==> src/rtl/hazard_pkg.sv <==
// Purpose : shared encodings for the pipeline hazard unit (action codes,
//           forward selects, counter width) plus small helper functions.
// Latency : n/a (definitions only).  Backpressure: n/a.
package hazard_pkg;

    localparam int CNT_W = 16;

    // Action taken in a cycle; also the encoding of the registered state.
    localparam logic [1:0] ST_RUN    = 2'd0;
    localparam logic [1:0] ST_STALL  = 2'd1;
    localparam logic [1:0] ST_FLUSH  = 2'd2;
    localparam logic [1:0] ST_FREEZE = 2'd3;

    // ALU operand source selects.
    localparam logic [1:0] FWD_REG = 2'b00;
    localparam logic [1:0] FWD_MEM = 2'b10;
    localparam logic [1:0] FWD_WB  = 2'b01;

    // A producer matches a consumer only if it really writes a non-zero
    // register and the consumer really reads that register.
    function automatic logic reg_match(input logic [4:0] prod_rd,
                                       input logic       prod_we,
                                       input logic [4:0] cons_rs,
                                       input logic       cons_use);
        return prod_we && cons_use && (prod_rd != 5'd0) && (prod_rd == cons_rs);
    endfunction

    // Saturating increment: holds at all-ones instead of wrapping.
    function automatic logic [CNT_W-1:0] sat_inc(input logic [CNT_W-1:0] cnt,
                                                 input logic             en);
        if (en && (cnt != {CNT_W{1'b1}}))
            return cnt + 1'b1;
        return cnt;
    endfunction

endpackage

==> src/rtl/forward_unit.sv <==
// Purpose : ALU operand forward selection; EX/MEM result beats MEM/WB result.
// Latency : purely combinational.  Backpressure: none.
// Ports   : ex_rs_i/ex_rt_i operands in EX; mem_*/wb_* producer rd and RegWrite;
//           fwd_a_o/fwd_b_o select (00 regfile, 10 EX/MEM, 01 MEM/WB).
// Only instantiated when HAZARD_FORWARD_EN is defined.
module forward_unit
    import hazard_pkg::*;
(
    input  logic [4:0] ex_rs_i,
    input  logic [4:0] ex_rt_i,
    input  logic [4:0] mem_rd_i,
    input  logic       mem_regwrite_i,
    input  logic [4:0] wb_rd_i,
    input  logic       wb_regwrite_i,
    output logic [1:0] fwd_a_o,
    output logic [1:0] fwd_b_o
);

    function automatic logic [1:0] sel(input logic [4:0] src,
                                       input logic [4:0] mem_rd,
                                       input logic       mem_we,
                                       input logic [4:0] wb_rd,
                                       input logic       wb_we);
        if (reg_match(mem_rd, mem_we, src, 1'b1))
            return FWD_MEM;
        if (reg_match(wb_rd, wb_we, src, 1'b1))
            return FWD_WB;
        return FWD_REG;
    endfunction

    always_comb begin
        fwd_a_o = sel(ex_rs_i, mem_rd_i, mem_regwrite_i, wb_rd_i, wb_regwrite_i);
        fwd_b_o = sel(ex_rt_i, mem_rd_i, mem_regwrite_i, wb_rd_i, wb_regwrite_i);
    end

endmodule

==> src/rtl/hazard_unit.sv <==
// Purpose : pipeline hazard control: freeze > flush > stall > run, operand
//           forwarding, registered last-action state and saturating counters.
// Latency : control outputs combinational; state/counters update on next edge.
// Backpressure: mem_busy freezes every pipeline register; load-use/RAW stalls
//           hold PC and IF/ID and inject a bubble into ID/EX.
// Ports   : ID/EX/MEM/WB register fields and write flags in; pipeline write
//           enables, bubble clears, fwd selects, state and counters out.
// Config  : HAZARD_FORWARD_EN enables forwarding (stall only on load-use);
//           undefined -> no forwarding, stall on any EX/MEM RAW dependency.
module hazard_unit
    import hazard_pkg::*;
(
    input  logic             clock,
    input  logic             reset,
    input  logic [4:0]       id_rs,
    input  logic [4:0]       id_rt,
    input  logic             id_use_rs,
    input  logic             id_use_rt,
    input  logic [4:0]       ex_rs,
    input  logic [4:0]       ex_rt,
    input  logic [4:0]       ex_rd,
    input  logic             ex_regwrite,
    input  logic             ex_memread,
    input  logic [4:0]       mem_rd,
    input  logic             mem_regwrite,
    input  logic [4:0]       wb_rd,
    input  logic             wb_regwrite,
    input  logic             ex_branch_taken,
    input  logic             mem_busy,
    input  logic             cnt_clr,
    output logic             pc_write,
    output logic             if_id_write,
    output logic             id_ex_write,
    output logic             ex_mem_write,
    output logic             mem_wb_write,
    output logic             if_id_reset,
    output logic             id_ex_reset,
    output logic [1:0]       fwd_a,
    output logic [1:0]       fwd_b,
    output logic [1:0]       state,
    output logic [CNT_W-1:0] stall_cnt,
    output logic [CNT_W-1:0] flush_cnt,
    output logic [CNT_W-1:0] freeze_cnt
);

    logic             hazard;
    logic [1:0]       act;
    logic [1:0]       state_q, state_d;
    logic [CNT_W-1:0] stall_cnt_q, stall_cnt_d;
    logic [CNT_W-1:0] flush_cnt_q, flush_cnt_d;
    logic [CNT_W-1:0] freeze_cnt_q, freeze_cnt_d;

`ifdef HAZARD_FORWARD_EN
    // With forwarding only a load in EX cannot be bypassed in time.
    always_comb begin
        hazard = ex_memread &&
                 (reg_match(ex_rd, ex_regwrite, id_rs, id_use_rs) ||
                  reg_match(ex_rd, ex_regwrite, id_rt, id_use_rt));
    end

    forward_unit u_forward_unit (
        .ex_rs_i        (ex_rs),
        .ex_rt_i        (ex_rt),
        .mem_rd_i       (mem_rd),
        .mem_regwrite_i (mem_regwrite),
        .wb_rd_i        (wb_rd),
        .wb_regwrite_i  (wb_regwrite),
        .fwd_a_o        (fwd_a),
        .fwd_b_o        (fwd_b)
    );
`else
    // No bypass: any pending write in EX or MEM must drain first. WB needs
    // no stall because the register file writes before it is read.
    always_comb begin
        hazard = reg_match(ex_rd,  ex_regwrite,  id_rs, id_use_rs) ||
                 reg_match(ex_rd,  ex_regwrite,  id_rt, id_use_rt) ||
                 reg_match(mem_rd, mem_regwrite, id_rs, id_use_rs) ||
                 reg_match(mem_rd, mem_regwrite, id_rt, id_use_rt);
    end

    assign fwd_a = FWD_REG;
    assign fwd_b = FWD_REG;

    // Fields only consumed by the forwarding build.
    logic unused_fwd_inputs;
    assign unused_fwd_inputs = ^{ex_rs, ex_rt, wb_rd, wb_regwrite, ex_memread};
`endif

    always_comb begin
        if (mem_busy)
            act = ST_FREEZE;
        else if (ex_branch_taken)
            act = ST_FLUSH;
        else if (hazard)
            act = ST_STALL;
        else
            act = ST_RUN;
    end

    always_comb begin
        pc_write     = 1'b1;
        if_id_write  = 1'b1;
        id_ex_write  = 1'b1;
        ex_mem_write = 1'b1;
        mem_wb_write = 1'b1;
        if_id_reset  = 1'b0;
        id_ex_reset  = 1'b0;
        case (act)
            ST_FREEZE: begin
                pc_write     = 1'b0;
                if_id_write  = 1'b0;
                id_ex_write  = 1'b0;
                ex_mem_write = 1'b0;
                mem_wb_write = 1'b0;
            end
            ST_FLUSH: begin
                if_id_reset = 1'b1;
                id_ex_reset = 1'b1;
            end
            ST_STALL: begin
                // Hold PC and IF/ID; the ID/EX clear is the bubble.
                pc_write    = 1'b0;
                if_id_write = 1'b0;
                id_ex_reset = 1'b1;
            end
            default: ;
        endcase
    end

    always_comb begin
        state_d      = act;
        stall_cnt_d  = sat_inc(stall_cnt_q,  act == ST_STALL);
        flush_cnt_d  = sat_inc(flush_cnt_q,  act == ST_FLUSH);
        freeze_cnt_d = sat_inc(freeze_cnt_q, act == ST_FREEZE);
        if (cnt_clr) begin
            stall_cnt_d  = '0;
            flush_cnt_d  = '0;
            freeze_cnt_d = '0;
        end
    end

    always_ff @(posedge clock) begin
        if (reset) begin
            state_q      <= ST_RUN;
            stall_cnt_q  <= '0;
            flush_cnt_q  <= '0;
            freeze_cnt_q <= '0;
        end else begin
            state_q      <= state_d;
            stall_cnt_q  <= stall_cnt_d;
            flush_cnt_q  <= flush_cnt_d;
            freeze_cnt_q <= freeze_cnt_d;
        end
    end

    assign state      = state_q;
    assign stall_cnt  = stall_cnt_q;
    assign flush_cnt  = flush_cnt_q;
    assign freeze_cnt = freeze_cnt_q;

endmodule

==> config.mk <==
export PLATFORM = asap7
export DESIGN_NAME = hazard_unit
export DESIGN_NICKNAME = d
export VERILOG_FILES = /design/src/rtl/hazard_pkg.sv /design/src/rtl/forward_unit.sv /design/src/rtl/hazard_unit.sv
export SDC_FILE = /design/constraint.sdc
export NUM_CORES = 1
export LEC_CHECK = 0
export BUFFER_PORTS_ARGS = -buffer_cell BUFx2_ASAP7_75t_R
export CAP_MARGIN = 20
export CORE_ASPECT_RATIO = 2
export CORE_MARGIN = 1.5
export CORE_UTILIZATION = 25
export CORNER = WC
export DETAILED_ROUTE_END_ITERATION = 6
export GPL_TIMING_DRIVEN = 0
export MAX_ROUTING_LAYER = M5
export SLEW_MARGIN = 20
export SYNTH_ARGS = -nofsm -noshare
export SYNTH_HDL_FRONTEND = slang
export SYNTH_SLANG_ARGS = --single-unit
export TNS_END_PERCENT = 20
==> constraint.sdc <==
# times in ps, capacitances in fF
create_clock -name clock -period 1160 [get_ports clock]
set_input_delay 174 -clock clock [delete_from_list [all_inputs] [get_ports clock]]
set_output_delay 174 -clock clock [all_outputs]
set_load 10 [all_outputs]
==> asap7_excerpts/config.mk <==
# From asap7/config.mk (excerpt)
# The design's config.mk overrides what is set with ?=.
export DONT_USE_CELLS          = *x1p*_ASAP7* *xp*_ASAP7*
export DONT_USE_CELLS          += SDF* ICG*
export MIN_ROUTING_LAYER       ?= M2
export MIN_CLK_ROUTING_LAYER   ?= M4
export MAX_ROUTING_LAYER       ?= M7
==> asap7_excerpts/tech.lef <==
# From asap7/lef/asap7_tech_1x_201209.lef (excerpt)
LAYER M1
  TYPE ROUTING ;
  DIRECTION VERTICAL ;
  PITCH 0.036 ;
  WIDTH 0.018 ;
END M1
LAYER M2
  TYPE ROUTING ;
  DIRECTION HORIZONTAL ;
  WIDTH 0.018 ;
  PITCH 0.045 0.036 ;
END M2
LAYER M3
  TYPE ROUTING ;
  DIRECTION VERTICAL ;
  PITCH 0.036 ;
  WIDTH 0.018 ;
END M3
LAYER M4
  TYPE ROUTING ;
  DIRECTION HORIZONTAL ;
  PITCH 0.048 ;
  WIDTH 0.024 ;
END M4
LAYER M5
  TYPE ROUTING ;
  DIRECTION VERTICAL ;
  PITCH 0.048 ;
  WIDTH 0.024 ;
END M5
LAYER M6
  TYPE ROUTING ;
  DIRECTION HORIZONTAL ;
  PITCH 0.064 ;
  WIDTH 0.032 ;
END M6
LAYER M7
  TYPE ROUTING ;
  DIRECTION VERTICAL ;
  PITCH 0.064 ;
  WIDTH 0.032 ;
  TYPE ROUTING ;
  DIRECTION VERTICAL ;
END M7
# From asap7/lef/asap7sc7p5t_28_R_1x_220121a.lef (excerpt)
SITE asap7sc7p5t
  CLASS CORE ;
  SIZE 0.054 BY 0.270 ;
END asap7sc7p5t
==> asap7_excerpts/setRC.tcl <==
# From asap7/setRC.tcl (excerpt)
# Resistance in kohm and capacitance in fF, per um of wire. Final timing uses extracted values instead.
set_layer_rc -layer M2 -resistance 4.62311E-02 -capacitance 1.84542E-01
set_layer_rc -layer M3 -resistance 3.63251E-02 -capacitance 1.53955E-01
set_layer_rc -layer M4 -resistance 2.03083E-02 -capacitance 1.89434E-01
set_layer_rc -layer M5 -resistance 1.93005E-02 -capacitance 1.71593E-01
set_layer_rc -layer M6 -resistance 1.18619E-02 -capacitance 1.76146E-01
set_layer_rc -layer M7 -resistance 1.25311E-02 -capacitance 1.47030E-01
set_wire_rc -signal -resistance 3.23151E-02 -capacitance 1.73323E-01
set_wire_rc -clock -resistance 5.13971E-02 -capacitance 1.44549E-01
==> asap7_excerpts/cells.lib <==
/* An excerpt, not the whole library; the values are those that the flow read. Cells: for some kinds
   of gate, the type with the most total area after synthesis (run 1). Some cells of the worst setup
   path after synthesis (run 1) are included. Delay tables are given for some arcs of that path, cut
   to the rows and columns near its slews and loads. Where several tables fit an arc's edges, the
   slowest sets its delay; tables that set no delay on this path are left out. Further tables are
   examples, with their first few index points only. All files have the units and conditions of the
   first. Everything else is left out. */
/* asap7/lib/NLDM/asap7sc7p5t_AO_RVT_SS_nldm_211120.lib.gz */
library (asap7sc7p5t_AO_RVT_SS_nldm_211120) {
  delay_model : table_lookup;
  capacitive_load_unit (1,ff);
  leakage_power_unit : "1pW";
  time_unit : "1ps";
  voltage_unit : "1V";
  nom_temperature : 100;
  nom_voltage : 0.63;
  operating_conditions (PVT_0P63V_100C) {
    process : 1;
    temperature : 100;
    voltage : 0.63;
  }
  lu_table_template (delay_template_7x7_x1) {
    variable_1 : input_net_transition;
    variable_2 : total_output_net_capacitance;
  }
  cell (AO21x1_ASAP7_75t_R) {
    area : 0.08748;
    pin (Y) {
      direction : output;
      function : "(A1 * A2) + (B)";
      timing () {
        related_pin : "B";
        timing_sense : positive_unate;
        timing_type : combinational;
        when : "(!A1 * A2)";
        cell_rise (delay_template_7x7_x1) {
          index_1 ("80, 160");
          index_2 ("0.72, 1.44");
          values ( \
            "38.6171, 43.681", \
            "49.503, 54.7643" \
          );
        }
      }
    }
    pin (A1) {
      direction : input;
      capacitance : 0.514506;
      rise_capacitance : 0.514506;
      fall_capacitance : 0.50706;
    }
    pin (A2) {
      direction : input;
      capacitance : 0.528252;
      rise_capacitance : 0.528014;
      fall_capacitance : 0.528252;
    }
    pin (B) {
      direction : input;
      capacitance : 0.529141;
      rise_capacitance : 0.525341;
      fall_capacitance : 0.529141;
    }
  }
}
/* asap7/lib/NLDM/asap7sc7p5t_INVBUF_RVT_SS_nldm_220122.lib.gz */
library (asap7sc7p5t_INVBUF_RVT_SS_nldm_211120) {
  lu_table_template (delay_template_7x7_x1) {
    variable_1 : input_net_transition;
    variable_2 : total_output_net_capacitance;
  }
  cell (BUFx2_ASAP7_75t_R) {
    area : 0.0729;
    pin (Y) {
      direction : output;
      function : "A";
      timing () {
        related_pin : "A";
        timing_sense : positive_unate;
        timing_type : combinational;
        cell_rise (delay_template_7x7_x1) {
          index_1 ("10, 20, 40, 80, 160");
          index_2 ("5.76, 11.52");
          values ( \
            "41.1868, 59.9505", \
            "44.8399, 63.53", \
            "51.6744, 70.2806", \
            "62.1418, 80.8792", \
            "76.5867, 95.437" \
          );
        }
      }
    }
    pin (A) {
      direction : input;
      capacitance : 0.5065;
      rise_capacitance : 0.5065;
      fall_capacitance : 0.506375;
    }
  }
  cell (BUFx8_ASAP7_75t_R) {
    area : 0.17496;
    pin (Y) {
      direction : output;
      function : "A";
      timing () {
        related_pin : "A";
        timing_sense : positive_unate;
        timing_type : combinational;
        cell_fall (delay_template_7x7_x1) {
          index_1 ("5, 10");
          index_2 ("5.76, 11.52");
          values ( \
            "37.522, 42.9639", \
            "39.2206, 44.6839" \
          );
        }
      }
    }
    pin (A) {
      direction : input;
      capacitance : 0.795801;
      rise_capacitance : 0.795801;
      fall_capacitance : 0.795226;
    }
  }
  cell (INVx1_ASAP7_75t_R) {
    area : 0.04374;
    leakage_power () {
      value : 707.158;
    }
    pin (Y) {
      direction : output;
      function : "!A";
      timing () {
        related_pin : "A";
        timing_sense : negative_unate;
        timing_type : combinational;
        cell_rise (delay_template_7x7_x1) {
          index_1 ("10, 20");
          index_2 ("11.52, 23.04, 46.08");
          values ( \
            "80.8881, 154.471, 301.598", \
            "84.4857, 158.116, 305.027" \
          );
        }
      }
    }
    pin (A) {
      direction : input;
      capacitance : 0.578766;
      rise_capacitance : 0.578766;
      fall_capacitance : 0.578112;
    }
  }
  cell (INVx2_ASAP7_75t_R) {
    area : 0.05832;
    pin (Y) {
      direction : output;
      function : "!A";
      timing () {
        related_pin : "A";
        timing_sense : negative_unate;
        timing_type : combinational;
        cell_rise (delay_template_7x7_x1) {
          index_1 ("20, 40, 80");
          index_2 ("11.52, 23.04");
          values ( \
            "47.0249, 83.9176", \
            "54.5015, 91.3986", \
            "69.9361, 106.631" \
          );
        }
      }
    }
    pin (A) {
      direction : input;
      capacitance : 1.10936;
      rise_capacitance : 1.10936;
      fall_capacitance : 1.10765;
    }
  }
}
/* asap7/lib/NLDM/asap7sc7p5t_SEQ_RVT_SS_nldm_220123.lib */
library (asap7sc7p5t_SEQ_RVT_SS_nldm_220123) {
  power_lut_template (passive_power_template_7x1) {
    variable_1 : input_transition_time;
  }
  cell (DFFHQNx1_ASAP7_75t_R) {
    area : 0.2916;
    leakage_power () {
      value : 3148.24;
    }
    pin (QN) {
      direction : output;
      function : "IQN";
    }
    pin (CLK) {
      direction : input;
      capacitance : 0.446638;
      rise_capacitance : 0.446567;
      fall_capacitance : 0.446638;
      internal_power () {
        when : "(!D * !QN)";
        fall_power (passive_power_template_7x1) {
          index_1 ("5, 10, 20");
          values ( \
            "0.451302, 0.449199, 0.445102" \
          );
        }
      }
    }
    pin (D) {
      direction : input;
      capacitance : 0.524726;
      rise_capacitance : 0.524726;
      fall_capacitance : 0.518657;
    }
    ff (IQN,IQNN) {
      clocked_on : "CLK";
      next_state : "!D";
    }
  }
}
/* asap7/lib/NLDM/asap7sc7p5t_SIMPLE_RVT_SS_nldm_211120.lib.gz */
library (asap7sc7p5t_SIMPLE_RVT_SS_nldm_211120) {
  lu_table_template (delay_template_7x7_x1) {
    variable_1 : input_net_transition;
    variable_2 : total_output_net_capacitance;
  }
  power_lut_template (power_template_7x7_x1) {
    variable_1 : input_transition_time;
    variable_2 : total_output_net_capacitance;
  }
  cell (AND3x1_ASAP7_75t_R) {
    area : 0.08748;
    leakage_power () {
      value : 1507.8;
    }
    pin (Y) {
      direction : output;
      function : "(A * B * C)";
    }
    pin (A) {
      direction : input;
      capacitance : 0.548668;
      rise_capacitance : 0.547046;
      fall_capacitance : 0.548668;
    }
    pin (B) {
      direction : input;
      capacitance : 0.511133;
      rise_capacitance : 0.511133;
      fall_capacitance : 0.501984;
    }
    pin (C) {
      direction : input;
      capacitance : 0.510343;
      rise_capacitance : 0.510343;
      fall_capacitance : 0.499426;
    }
  }
  cell (NAND2x1_ASAP7_75t_R) {
    area : 0.08748;
    pin (Y) {
      direction : output;
      function : "(!A) + (!B)";
      timing () {
        related_pin : "A";
        timing_sense : negative_unate;
        timing_type : combinational;
        cell_fall (delay_template_7x7_x1) {
          index_1 ("160, 320");
          index_2 ("1.44, 2.88, 5.76");
          values ( \
            "36.6375, 48.7152, 67.6634", \
            "45.0014, 62.3365, 88.6727" \
          );
        }
      }
    }
    pin (A) {
      direction : input;
      capacitance : 0.924899;
      rise_capacitance : 0.924899;
      fall_capacitance : 0.89242;
    }
    pin (B) {
      direction : input;
      capacitance : 0.924444;
      rise_capacitance : 0.924352;
      fall_capacitance : 0.924444;
    }
  }
  cell (OR3x1_ASAP7_75t_R) {
    area : 0.08748;
    leakage_power () {
      value : 1201.74;
    }
    pin (Y) {
      direction : output;
      function : "(A) + (B) + (C)";
    }
    pin (A) {
      direction : input;
      capacitance : 0.549179;
      rise_capacitance : 0.549179;
      fall_capacitance : 0.548439;
    }
    pin (B) {
      direction : input;
      capacitance : 0.510903;
      rise_capacitance : 0.504309;
      fall_capacitance : 0.510903;
    }
    pin (C) {
      direction : input;
      capacitance : 0.511424;
      rise_capacitance : 0.50249;
      fall_capacitance : 0.511424;
    }
  }
  cell (XNOR2x2_ASAP7_75t_R) {
    area : 0.16038;
    leakage_power () {
      value : 3279.96;
    }
    pin (Y) {
      direction : output;
      function : "(A * B) + (!A * !B)";
      internal_power () {
        related_pin : "B";
        when : "!A";
        rise_power (power_template_7x7_x1) {
          index_1 ("5, 10");
          index_2 ("1.44, 2.88");
          values ( \
            "0.379542, 0.384957", \
            "0.376069, 0.38137" \
          );
        }
      }
    }
    pin (A) {
      direction : input;
      capacitance : 0.902191;
      rise_capacitance : 0.901377;
      fall_capacitance : 0.902191;
    }
    pin (B) {
      direction : input;
      capacitance : 0.858791;
      rise_capacitance : 0.858791;
      fall_capacitance : 0.773648;
    }
  }
}
# == After elaboration in Yosys (flattened, before gate mapping) ==
# Index checks and enable logic that the tools add are counted.
# totals
regBits,50
output_inout_bits,61
elab_cells,53
# op_classes
add_sub_neg,3
n_eq_ne,10
mux,13
reduce_logical,23
# ops
op,n
"adder 16 x 1 -> 16 bit, second input constant",3
two-way mux 16 bit,3
"!= test 16 bit, second input constant",3
equality test 5 bit,4
logical AND 1 bit,15
nonzero test 5 bit,2
two-way mux 1 bit,8
OR reduction 2 bit,3
"equality test 2 bit, second input constant",2
two-way mux 2 bit,2
logical OR 1 bit,3
"equality test 2 x 1 -> 1 bit, second input constant",1

# == Logic depth before layout (Yosys ltp) ==
# Gate-level depths: netlist (run 1).
# depth
depth_word,12
depth_mapped,9
mapped_depth_nobuf,7

# == Least setup slack after synthesis (run 1) ==
# Ideal clock, no wire load.
# synth_path
path_type,input to output
start,in mem_busy
end,out pc_write
arrival_time_ps,597.0
required_ps,986.0
slack_ps,389.0
stages,7
cell_sequence,BUFx8 INVx1 NAND2x1 INVx2 AO21x1 BUFx2 BUFx2
# synth_between
elab_chain_len,4
word_cells_on_any_way,5
classes_between,eq/ne (2); mux (2); reduce/logical (1)
# synth_rtl
item,line_no,text
"start, declared",hazard_unit.sv:29,"input logic mem_busy,"
two-way mux 2 bit (*),hazard_unit.sv:90,if (mem_busy)
equality test 2 x 1 -> 1 bit / equality test 2 bit (equally long branches),n/a,
OR reduction 2 bit (no line) (*),n/a,
two-way mux 1 bit (*),n/a,
"end, declared",hazard_unit.sv:31,"output logic pc_write,"
# Mark *: on every way between the ends. The rest lies on a longest branch, timed or not.

# == Final worst setup path (run 1) ==
# layout_path
start,in ex_rd[4]
end,out pc_write
# layout_between
elab_chain_len,12
word_cells_on_any_way,17
classes_between,eq/ne (4); mux (4); reduce/logical (9)
# layout_rtl
item,line_no,text
"start, declared",hazard_unit.sv:21,"input logic [4:0] ex_rd,"
nonzero test 5 bit,hazard_pkg.sv:25,return prod_we && cons_use && (prod_rd != 5'd0) && (prod_rd == cons_rs);
logical AND 1 bit (2 in a row),hazard_pkg.sv:25,
logical OR 1 bit (*),hazard_unit.sv:75,"hazard = reg_match(ex_rd, ex_regwrite, id_rs, id_use_rs) ||"
logical OR 1 bit (*),hazard_unit.sv:76,"reg_match(ex_rd, ex_regwrite, id_rt, id_use_rt) ||"
logical OR 1 bit (*),hazard_unit.sv:77,"reg_match(mem_rd, mem_regwrite, id_rs, id_use_rs) ||"
two-way mux 1 bit (*),hazard_unit.sv:94,else if (hazard)
two-way mux 2 bit (*),hazard_unit.sv:92,else if (ex_branch_taken)
two-way mux 2 bit (*),hazard_unit.sv:90,
equality test 2 x 1 -> 1 bit / equality test 2 bit (equally long branches),hazard_unit.sv:108,case (act)
OR reduction 2 bit (no line) (*),n/a,
two-way mux 1 bit (*),hazard_unit.sv:108,
# Marks and branches as above.

# == The excerpt's cells in the synthesized netlist (run 1) ==
# synth_cell_usage
lib_cell,n,total_area_um2
DFFHQNx1,50,14.580
XNOR2x2,25,4.010
INVx1,58,2.537
AND3x1,22,1.925
OR3x1,22,1.925
BUFx2,20,1.458
NAND2x1,12,1.050
AO21x1,8,0.700
BUFx8,1,0.175
INVx2,1,0.058
types not in the excerpt (24),126,14.638
total,345,43.055

# == Worst setup path after synthesis (run 1), arc by arc ==
# Ideal clock, no wire load.
# synth_launch
path_type,input to output
port_arrival_ps,174.0
# synth_path_arcs
lib_cell,pins,edges,in_slew_ps,fanout,load_cap_fF,arc_delay_ps
BUFx8,A to Y,fall to fall,0.0,7,5.11,35.2
INVx1,A to Y,fall to rise,19.7,7,13.54,97.3
NAND2x1,A to Y,rise to fall,194.6,4,2.71,50.1
INVx2,A to Y,fall to rise,57.2,3,11.69,61.7
AO21x1,B to Y,rise to rise,90.7,1,0.51,38.6
BUFx2,A to Y,rise to rise,19.2,3,11.46,63.1
BUFx2,A to Y,rise to rise,86.2,1,10.00,77.1
# synth_path_end
arrival_time_ps,597.0
required_ps,986.0
slack_ps,389.0

==> flow_metrics.env, run 1 <==
export IMPL_outcome="completed"
export IMPL_cp_start_kind="primary input"
export IMPL_grt_pass1_vias=3303
export IMPL_crit_path_max_fanout=7
export IMPL_cts_resized=0
export IMPL_p_seq_share_pct=50.7
export IMPL_avgSynthCellArea_sq_um=0.125
export IMPL_critPathArrivalTime_ps=579
export IMPL_drt_pass1_iter_count=4
export IMPL_drc=0
export IMPL_synth_seq_cells=50
export IMPL_worstPathRequired_ps=986
export IMPL_grt_usage_pct=6.26
export IMPL_fin_area_sq_um=54.3
export IMPL_dp_hpwl_um=880
export IMPL_grt_max_degree=15
export IMPL_cts_hold_buf=0
export IMPL_fmax_mhz=1330
export IMPL_hold_viol_final=0
export IMPL_path_delay_family="compound AO/OA/AOI/OAI gates"
export IMPL_fillers=843
export IMPL_cp_end_kind="output port"
export IMPL_drt_total_wl_um=1050
export IMPL_cts_buffers=5
export IMPL_switching_share_pct=25.0
export IMPL_ir_drop_mv=0.652
export IMPL_slew_headroom_pct=63.1
export IMPL_clk_pin_slew_ps=44
export IMPL_netlist_area_sq_um=43.1
export IMPL_clkLatencyLatePin_ps=86
export IMPL_postRouteAntennaNets=0
export IMPL_boundaryPins=107
export IMPL_finalSetupTns_ps=0
export IMPL_core_area_sq_um=170
export IMPL_die_h_um=21.6
export IMPL_ys_seq_area_share_pct=33.9
export IMPL_rows=68
export IMPL_combPwrFrac_pct=16.6
export IMPL_numPortBuffers=84
export IMPL_clockBufferDepth=2
export IMPL_cts_setup_buffers=0
export IMPL_syn_inst=345
export IMPL_clkPwrFrac_pct=32.8
export IMPL_worstPathCellList="BUFx2 -> XNOR2x2 -> AND4x1 -> AO33x2 -> AOI211x1 -> AO21x1 -> BUFx2 -> BUFx2 -> BUFx2"
export IMPL_drtIter0Drc=31
export IMPL_post_synth_num_cell_types=34
export IMPL_yosys_warnings=1
export IMPL_path_buf_inv=4
export IMPL_clock_sinks=50
export IMPL_rsz0062_at_grt="no"
export IMPL_p_leak_nw=694
export IMPL_start_util_pct=25.4
export IMPL_p_int_w=0.0000590
export IMPL_path_class="primary input to output port"
export IMPL_final_period_minus_worst_setup_slack_ps=753
export IMPL_placed_area_sq_um=53.3
export IMPL_max_stage_delay_ps=65
export IMPL_grt_first_pass_wirelength_um=1600
export IMPL_dr_total_vias=3190
export IMPL_gp_congestion=0.606
export IMPL_hp_class="flop to flop"
export IMPL_slew_viol_final=0
export IMPL_clock_skew_ps=6.05
export IMPL_areaGrowthSynthToFinish_pct=26.1
export IMPL_gr_total_overflow=0
export IMPL_dieArea_sq_um=265
export IMPL_power_density_nw_per_um2=1470
export IMPL_worst_pin_slew_ps=118
export IMPL_wl_per_cell_um=1.82
export IMPL_dieWidth_um=12.3
export IMPL_maxCapViolations=0
export IMPL_final_nets=485
export IMPL_cts_tree="done"
export IMPL_routed_via_density=5.55
export IMPL_antenna_cells=0
export IMPL_cts_root_buf="BUFx4"
export IMPL_fin_crit_sh_pct=64.9
export IMPL_finalSetupViolations=0
export IMPL_layout_drive_gt1_share_pct=43.7
export IMPL_switchingPower_w=0.0000199
export IMPL_slowest_stage="AOI211x1"
export IMPL_cpMostUsedCell="BUFx2"
export IMPL_h_tree_depth=2
layout by cell type, fill, tap and decap left out, types with 7 or more instances in the layout:
master    instances
AND2x2           12
AND3x1           22
AND5x1            8
AO21x1            8
AOI21x1           7
BUFx2           105
DFFHQNx1         50
INVx1            58
NAND2x1          12
NOR2x1           12
OA21x2           10
OAI21x1          12
OR2x2            10
OR3x1            22
OR4x1            18
XNOR2x2          25
worst paths after layout:
path,startpoint,end,slack (ps),cells past startpoint
setup / recovery,ex_rd[4],pc_write,407,9
hold / removal,freeze_cnt[15],freeze_cnt[15],85,1
setup reg to reg,stall_cnt[1],stall_cnt[10],585,7
hold reg to reg,freeze_cnt[15],freeze_cnt[15],85,1
synthesized netlist by cell type:
master    count  area [sq um]
OA211x2       4         0.467
AND5x1        8         0.933
OA31x2        5          1.09
INVx1        58          2.54
DFFHQNx1     50          14.6
AO211x2       1         0.233
OR4x1        18          1.84
BUFx2        20          1.46
AO33x2        1         0.146
AND4x1        6         0.612
OR5x1         4         0.467
NOR3x1        1         0.160
AOI21x1       7         0.816
AOI211x1      2         0.350
OR3x1        22          1.92
XNOR2x2      25          4.01
OR3x2         1         0.102
INVx2         1        0.0583
AO31x2        4         0.933
TIELOx1       1        0.0437
OAI21x1      12          1.40
NAND2x1      12          1.05
OR2x2        10         0.875
OA21x2       10          1.02
NAND3x1       1         0.160
XOR2x2        1         0.160
AO21x1        8         0.700
OR4x2         3         0.350
BUFx8         1         0.175
BUFx4f        1         0.117
NOR2x1       12          1.05
AND3x1       22          1.92
BUFx12f       1         0.262
AND2x2       12          1.05
registers in the layout, summed over array words and instances (netlist names):
register	flops
flush_cnt	16
freeze_cnt	16
stall_cnt	16
state	2
power by group through the flow:
stage / registers (W) / clock network, W / logic [W]
floorplan: 0.0000420 / 0 / 0.00000969
global placement: 0.0000421 / 0 / 0.0000132
detailed placement: 0.0000421 / 0 / 0.0000133
CTS: 0.0000403 / 0.0000266 / 0.0000133
global route: 0.0000403 / 0.0000277 / 0.0000137
finish: 0.0000403 / 0.0000261 / 0.0000132
metrics by stage:
stage          hold slack, ps  utilization, %  power (W)  setup slack [ps]  instances
2_1_floorplan            80.3               -  0.0000517               389        348
3_3_place_gp             82.8            31.4  0.0000552               409        568
3_5_place_dp             84.9            31.4  0.0000553               407        568
4_1_cts                  85.5            32.0  0.0000802               406        575
5_1_grt                  88.9            32.0  0.0000817               392        575
6_report                 85.3            32.0  0.0000796               407        575
layout make-up:
cell class	instances	area, sq um	share of cell area [%]
multi-input cells	212	23.8	43.9
flip-flops and latches	50	14.6	26.9
repair buffers	84	6.12	11.3
well taps	136	3.97	7.30
inverters	59	2.60	4.78
plain buffers	23	2.01	3.71
clock buffers	7	1.02	1.88
tie cells	4	0.175	0.322
logic make-up after synthesis:
logic type	synth area share [%]
AND/OR/NAND/NOR	29.0
other	0.102
buffers and inverters	10.7
AO/OA/AOI/OAI	16.6
flip-flops	33.9
XOR/XNOR	9.69
per-layer routing:
metal,track usage (%),wire length [um],up-vias
M6,-,0,0
M4,1.98,87,39
M2,8.10,349,1672
M5,2.10,48,0
M3,11.0,560,135
M7,-,0,-
M1,-,-,1344
No activity file was read; power rests on OpenSTA's default activity.
==> run 2, diff against run 1 <==
Settings changed: ABC_AREA set to 1.
Clock period 1160 ps to 650 ps, I/O delays scaled along.
==> run 2 against run 1 <==
Clock power grew 64%. Die area grew 21%. Power grew 81%. Critical path type unchanged. Hold slack lost 59 ps. Cell count grew 21%. Routed wire length grew 16%. Synthesized cell count grew 29%. Area after synthesis grew 26%. Setup slack lost 380 ps. Critical endpoint is now id_ex_reset. Via count grew 13%. Highest routed layer unchanged. Combinational power grew 120%.
==> flow_metrics.env, run 2 <==
export IMPL_outcome="completed"
export IMPL_synth_seq_cells=50
export IMPL_p_int_w=0.0000990
export IMPL_fmax_mhz=1610
export IMPL_clkPwrFrac_pct=29.8
export IMPL_netlist_area_sq_um=54.3
export IMPL_boundaryPins=107
export IMPL_die_h_um=23.8
export IMPL_synth_top_cells_by_count="INVx1, NOR2x1, AOI21x1"
export IMPL_synth_area_leaders="DFFHQNx1, AOI21x1, NOR2x1"
export IMPL_finalSetupViolations=0
export IMPL_dieWidth_um=13.4
export IMPL_critPathArrivalTime_ps=522
export IMPL_worstPathCellList="BUFx2 -> INVx1 -> AND4x1 -> NOR2x1 -> AOI21x1 -> NAND2x1 -> OAI21x1 -> BUFx3 -> NAND2x1 -> BUFx2"
export IMPL_cts_resized=0
export IMPL_gp_congestion=0.590
export IMPL_cts_tree="done"
export IMPL_grt_use_m2_pct=8.37
export IMPL_drt_total_wl_um=1220
export IMPL_path_class="primary input to output port"
export IMPL_ys_seq_area_share_pct=26.9
export IMPL_post_synth_num_cell_types=33
export IMPL_clk_pin_slew_ps=43
export IMPL_yosys_area_top_type="DFFHQNx1"
export IMPL_avgSynthCellArea_sq_um=0.122
export IMPL_crit_path_max_fanout=10
export IMPL_hp_class="primary input to flop"
export IMPL_postSynth_asyncResetShare_pct=0
export IMPL_p_leak_nw=766
export IMPL_cts_setup_buffers=0
export IMPL_fillers=1112
export IMPL_synth_most_common_cell="INVx1"
export IMPL_slowest_stage="BUFx3"
export IMPL_slew_headroom_pct=45.4
export IMPL_areaGrowthSynthToFinish_pct=21.4
export IMPL_rsz0062_at_grt="no"
export IMPL_finalSetupTns_ps=0
export IMPL_fin_crit_sh_pct=95.3
export IMPL_final_nets=586
export IMPL_antenna_cells=0
export IMPL_p_seq_share_pct=50.0
export IMPL_slew_viol_final=0
export IMPL_dr_total_vias=3608
export IMPL_clock_sinks=50
export IMPL_drc=0
export IMPL_rows=76
export IMPL_ir_drop_mv=1.09
export IMPL_drt_pass1_iter_count=4
export IMPL_cp_end_kind="output port"
export IMPL_cts_buffers=5
export IMPL_netlist_area_leader_share_pct=26.9
export IMPL_numPortBuffers=84
export IMPL_hold_viol_final=0
export IMPL_clock_skew_ps=6.24
export IMPL_start_util_pct=25.5
export IMPL_gr_total_overflow=0
export IMPL_drtIter0Drc=27
export IMPL_maxCapViolations=0
export IMPL_worstPathRequired_ps=553
export IMPL_gr_usage_m4_pct=1.45
export IMPL_clkLatencyLatePin_ps=88
export IMPL_yosys_warnings=1
export IMPL_core_area_sq_um=213
export IMPL_grt_first_pass_wirelength_um=1870
export IMPL_routed_via_density=5.21
export IMPL_switchingPower_w=0.0000441
export IMPL_power_density_nw_per_um2=2180
export IMPL_grt_usage_pct=6.13
export IMPL_h_tree_depth=2
export IMPL_dieArea_sq_um=320
export IMPL_synth_flop_cell="DFFHQNx1"
export IMPL_syn_inst=446
export IMPL_wl_per_cell_um=1.75
export IMPL_combPwrFrac_pct=20.3
export IMPL_postRouteAntennaNets=0
export IMPL_switching_share_pct=30.6
export IMPL_final_cell_mix="BUFx2, INVx1, NOR2x1, AOI21x1, DFFHQNx1"
export IMPL_clockBufferDepth=2
export IMPL_cts_root_buf="BUFx4"
export IMPL_final_period_minus_worst_setup_slack_ps=620
export IMPL_worst_pin_slew_ps=175
export IMPL_cts_hold_buf=0
export IMPL_cp_start_kind="primary input"
export IMPL_layout_drive_gt1_share_pct=34.4
export IMPL_grt_max_degree=17
export IMPL_dp_hpwl_um=1050
export IMPL_final_common_cell="BUFx2"
export IMPL_busiest_layer="M3"
export IMPL_power_total_w=0.000144
export IMPL_max_stage_delay_ps=76
export IMPL_grt_pass1_vias=3685
export IMPL_use_m3_pct=10.9
-- run 2: changes by cell type in the layout (fill, tap and decap cells not counted), moves of 17 or more --
cell	before	now
AOI21x1	7	52
NOR2x1	12	54
NAND2x1	12	38
XOR2x2	1	27
OR3x1	22	2
INVx1	58	77
XNOR2x2	25	6
OAI21x1	12	30
OR4x1	18	0
NAND3x1	1	18
-- run 2: power groups by stage --
stage | Clock (W) | Sequential, W | Combinational [W]
after floorplan | 0 | 0.0000751 | 0.0000221
after CTS | 0.0000449 | 0.0000719 | 0.0000296
after global routing | 0.0000471 | 0.0000719 | 0.0000307
final | 0.0000428 | 0.0000719 | 0.0000291
after detailed placement | 0 | 0.0000751 | 0.0000296
after global placement | 0 | 0.0000751 | 0.0000296
-- run 2: logic make-up after synthesis --
logic type	share of synthesized area, %
AND/OR/NAND/NOR	31.3
other	0.0806
flip-flops	26.9
XOR/XNOR	9.75
AO/OA/AOI/OAI	21.8
buffers and inverters	10.2
-- run 2: worst max-delay path, delay by kind of cell --
family / cells / cell delay (ps)
and+or+nand+nor: 4 / 131
buffers and inverters: 4 / 193
AOI/OAI and AO/OA: 2 / 92
-- run 2: cell type report --
cell class / count / area [sq um] / share of cell area (%)
Buffer: 19 / 1.71 / 2.59
Timing Repair Buffer: 84 / 6.12 / 9.30
Tap cell: 152 / 4.43 / 6.73
Sequential cell: 50 / 14.6 / 22.1
Multi-Input combinational cell: 292 / 34.1 / 51.8
Clock buffer: 6 / 0.714 / 1.08
Tie cell: 4 / 0.175 / 0.266
Inverter: 84 / 3.85 / 5.84
Clock inverter: 2 / 0.190 / 0.288
-- run 2: worst paths after layout --
path	slack, ps	cells past startpoint	endpoint	start
max	30	10	id_ex_reset	mem_rd[1]
min reg2reg	79	1	flush_cnt[15]	flush_cnt[15]
min	27	2	state[0]	reset
max reg2reg	132	10	freeze_cnt[2]	freeze_cnt[11]
-- run 2: routing by layer --
layer | routed length, um | part of all wire (%)
M4 | 75 | 6.2
M7 | 0 | 0
M3 | 662 | 54
M2 | 421 | 35
M5 | 56 | 4.6
M6 | 0 | 0
-- run 2: stage by stage --
stage	hold WS, ps	instance area [sq um]	worst slack, ps	util (%)	instances
final	26.6	65.9	30.5	31.0	693
after global routing	20.9	65.9	8.60	31.0	693
after CTS	22.7	65.9	25.1	31.0	693
after detailed placement	80.0	65.0	25.1	30.5	685
after global placement	79.8	65.0	23.3	30.5	685
after floorplan	76.5	54.4	125	-	449
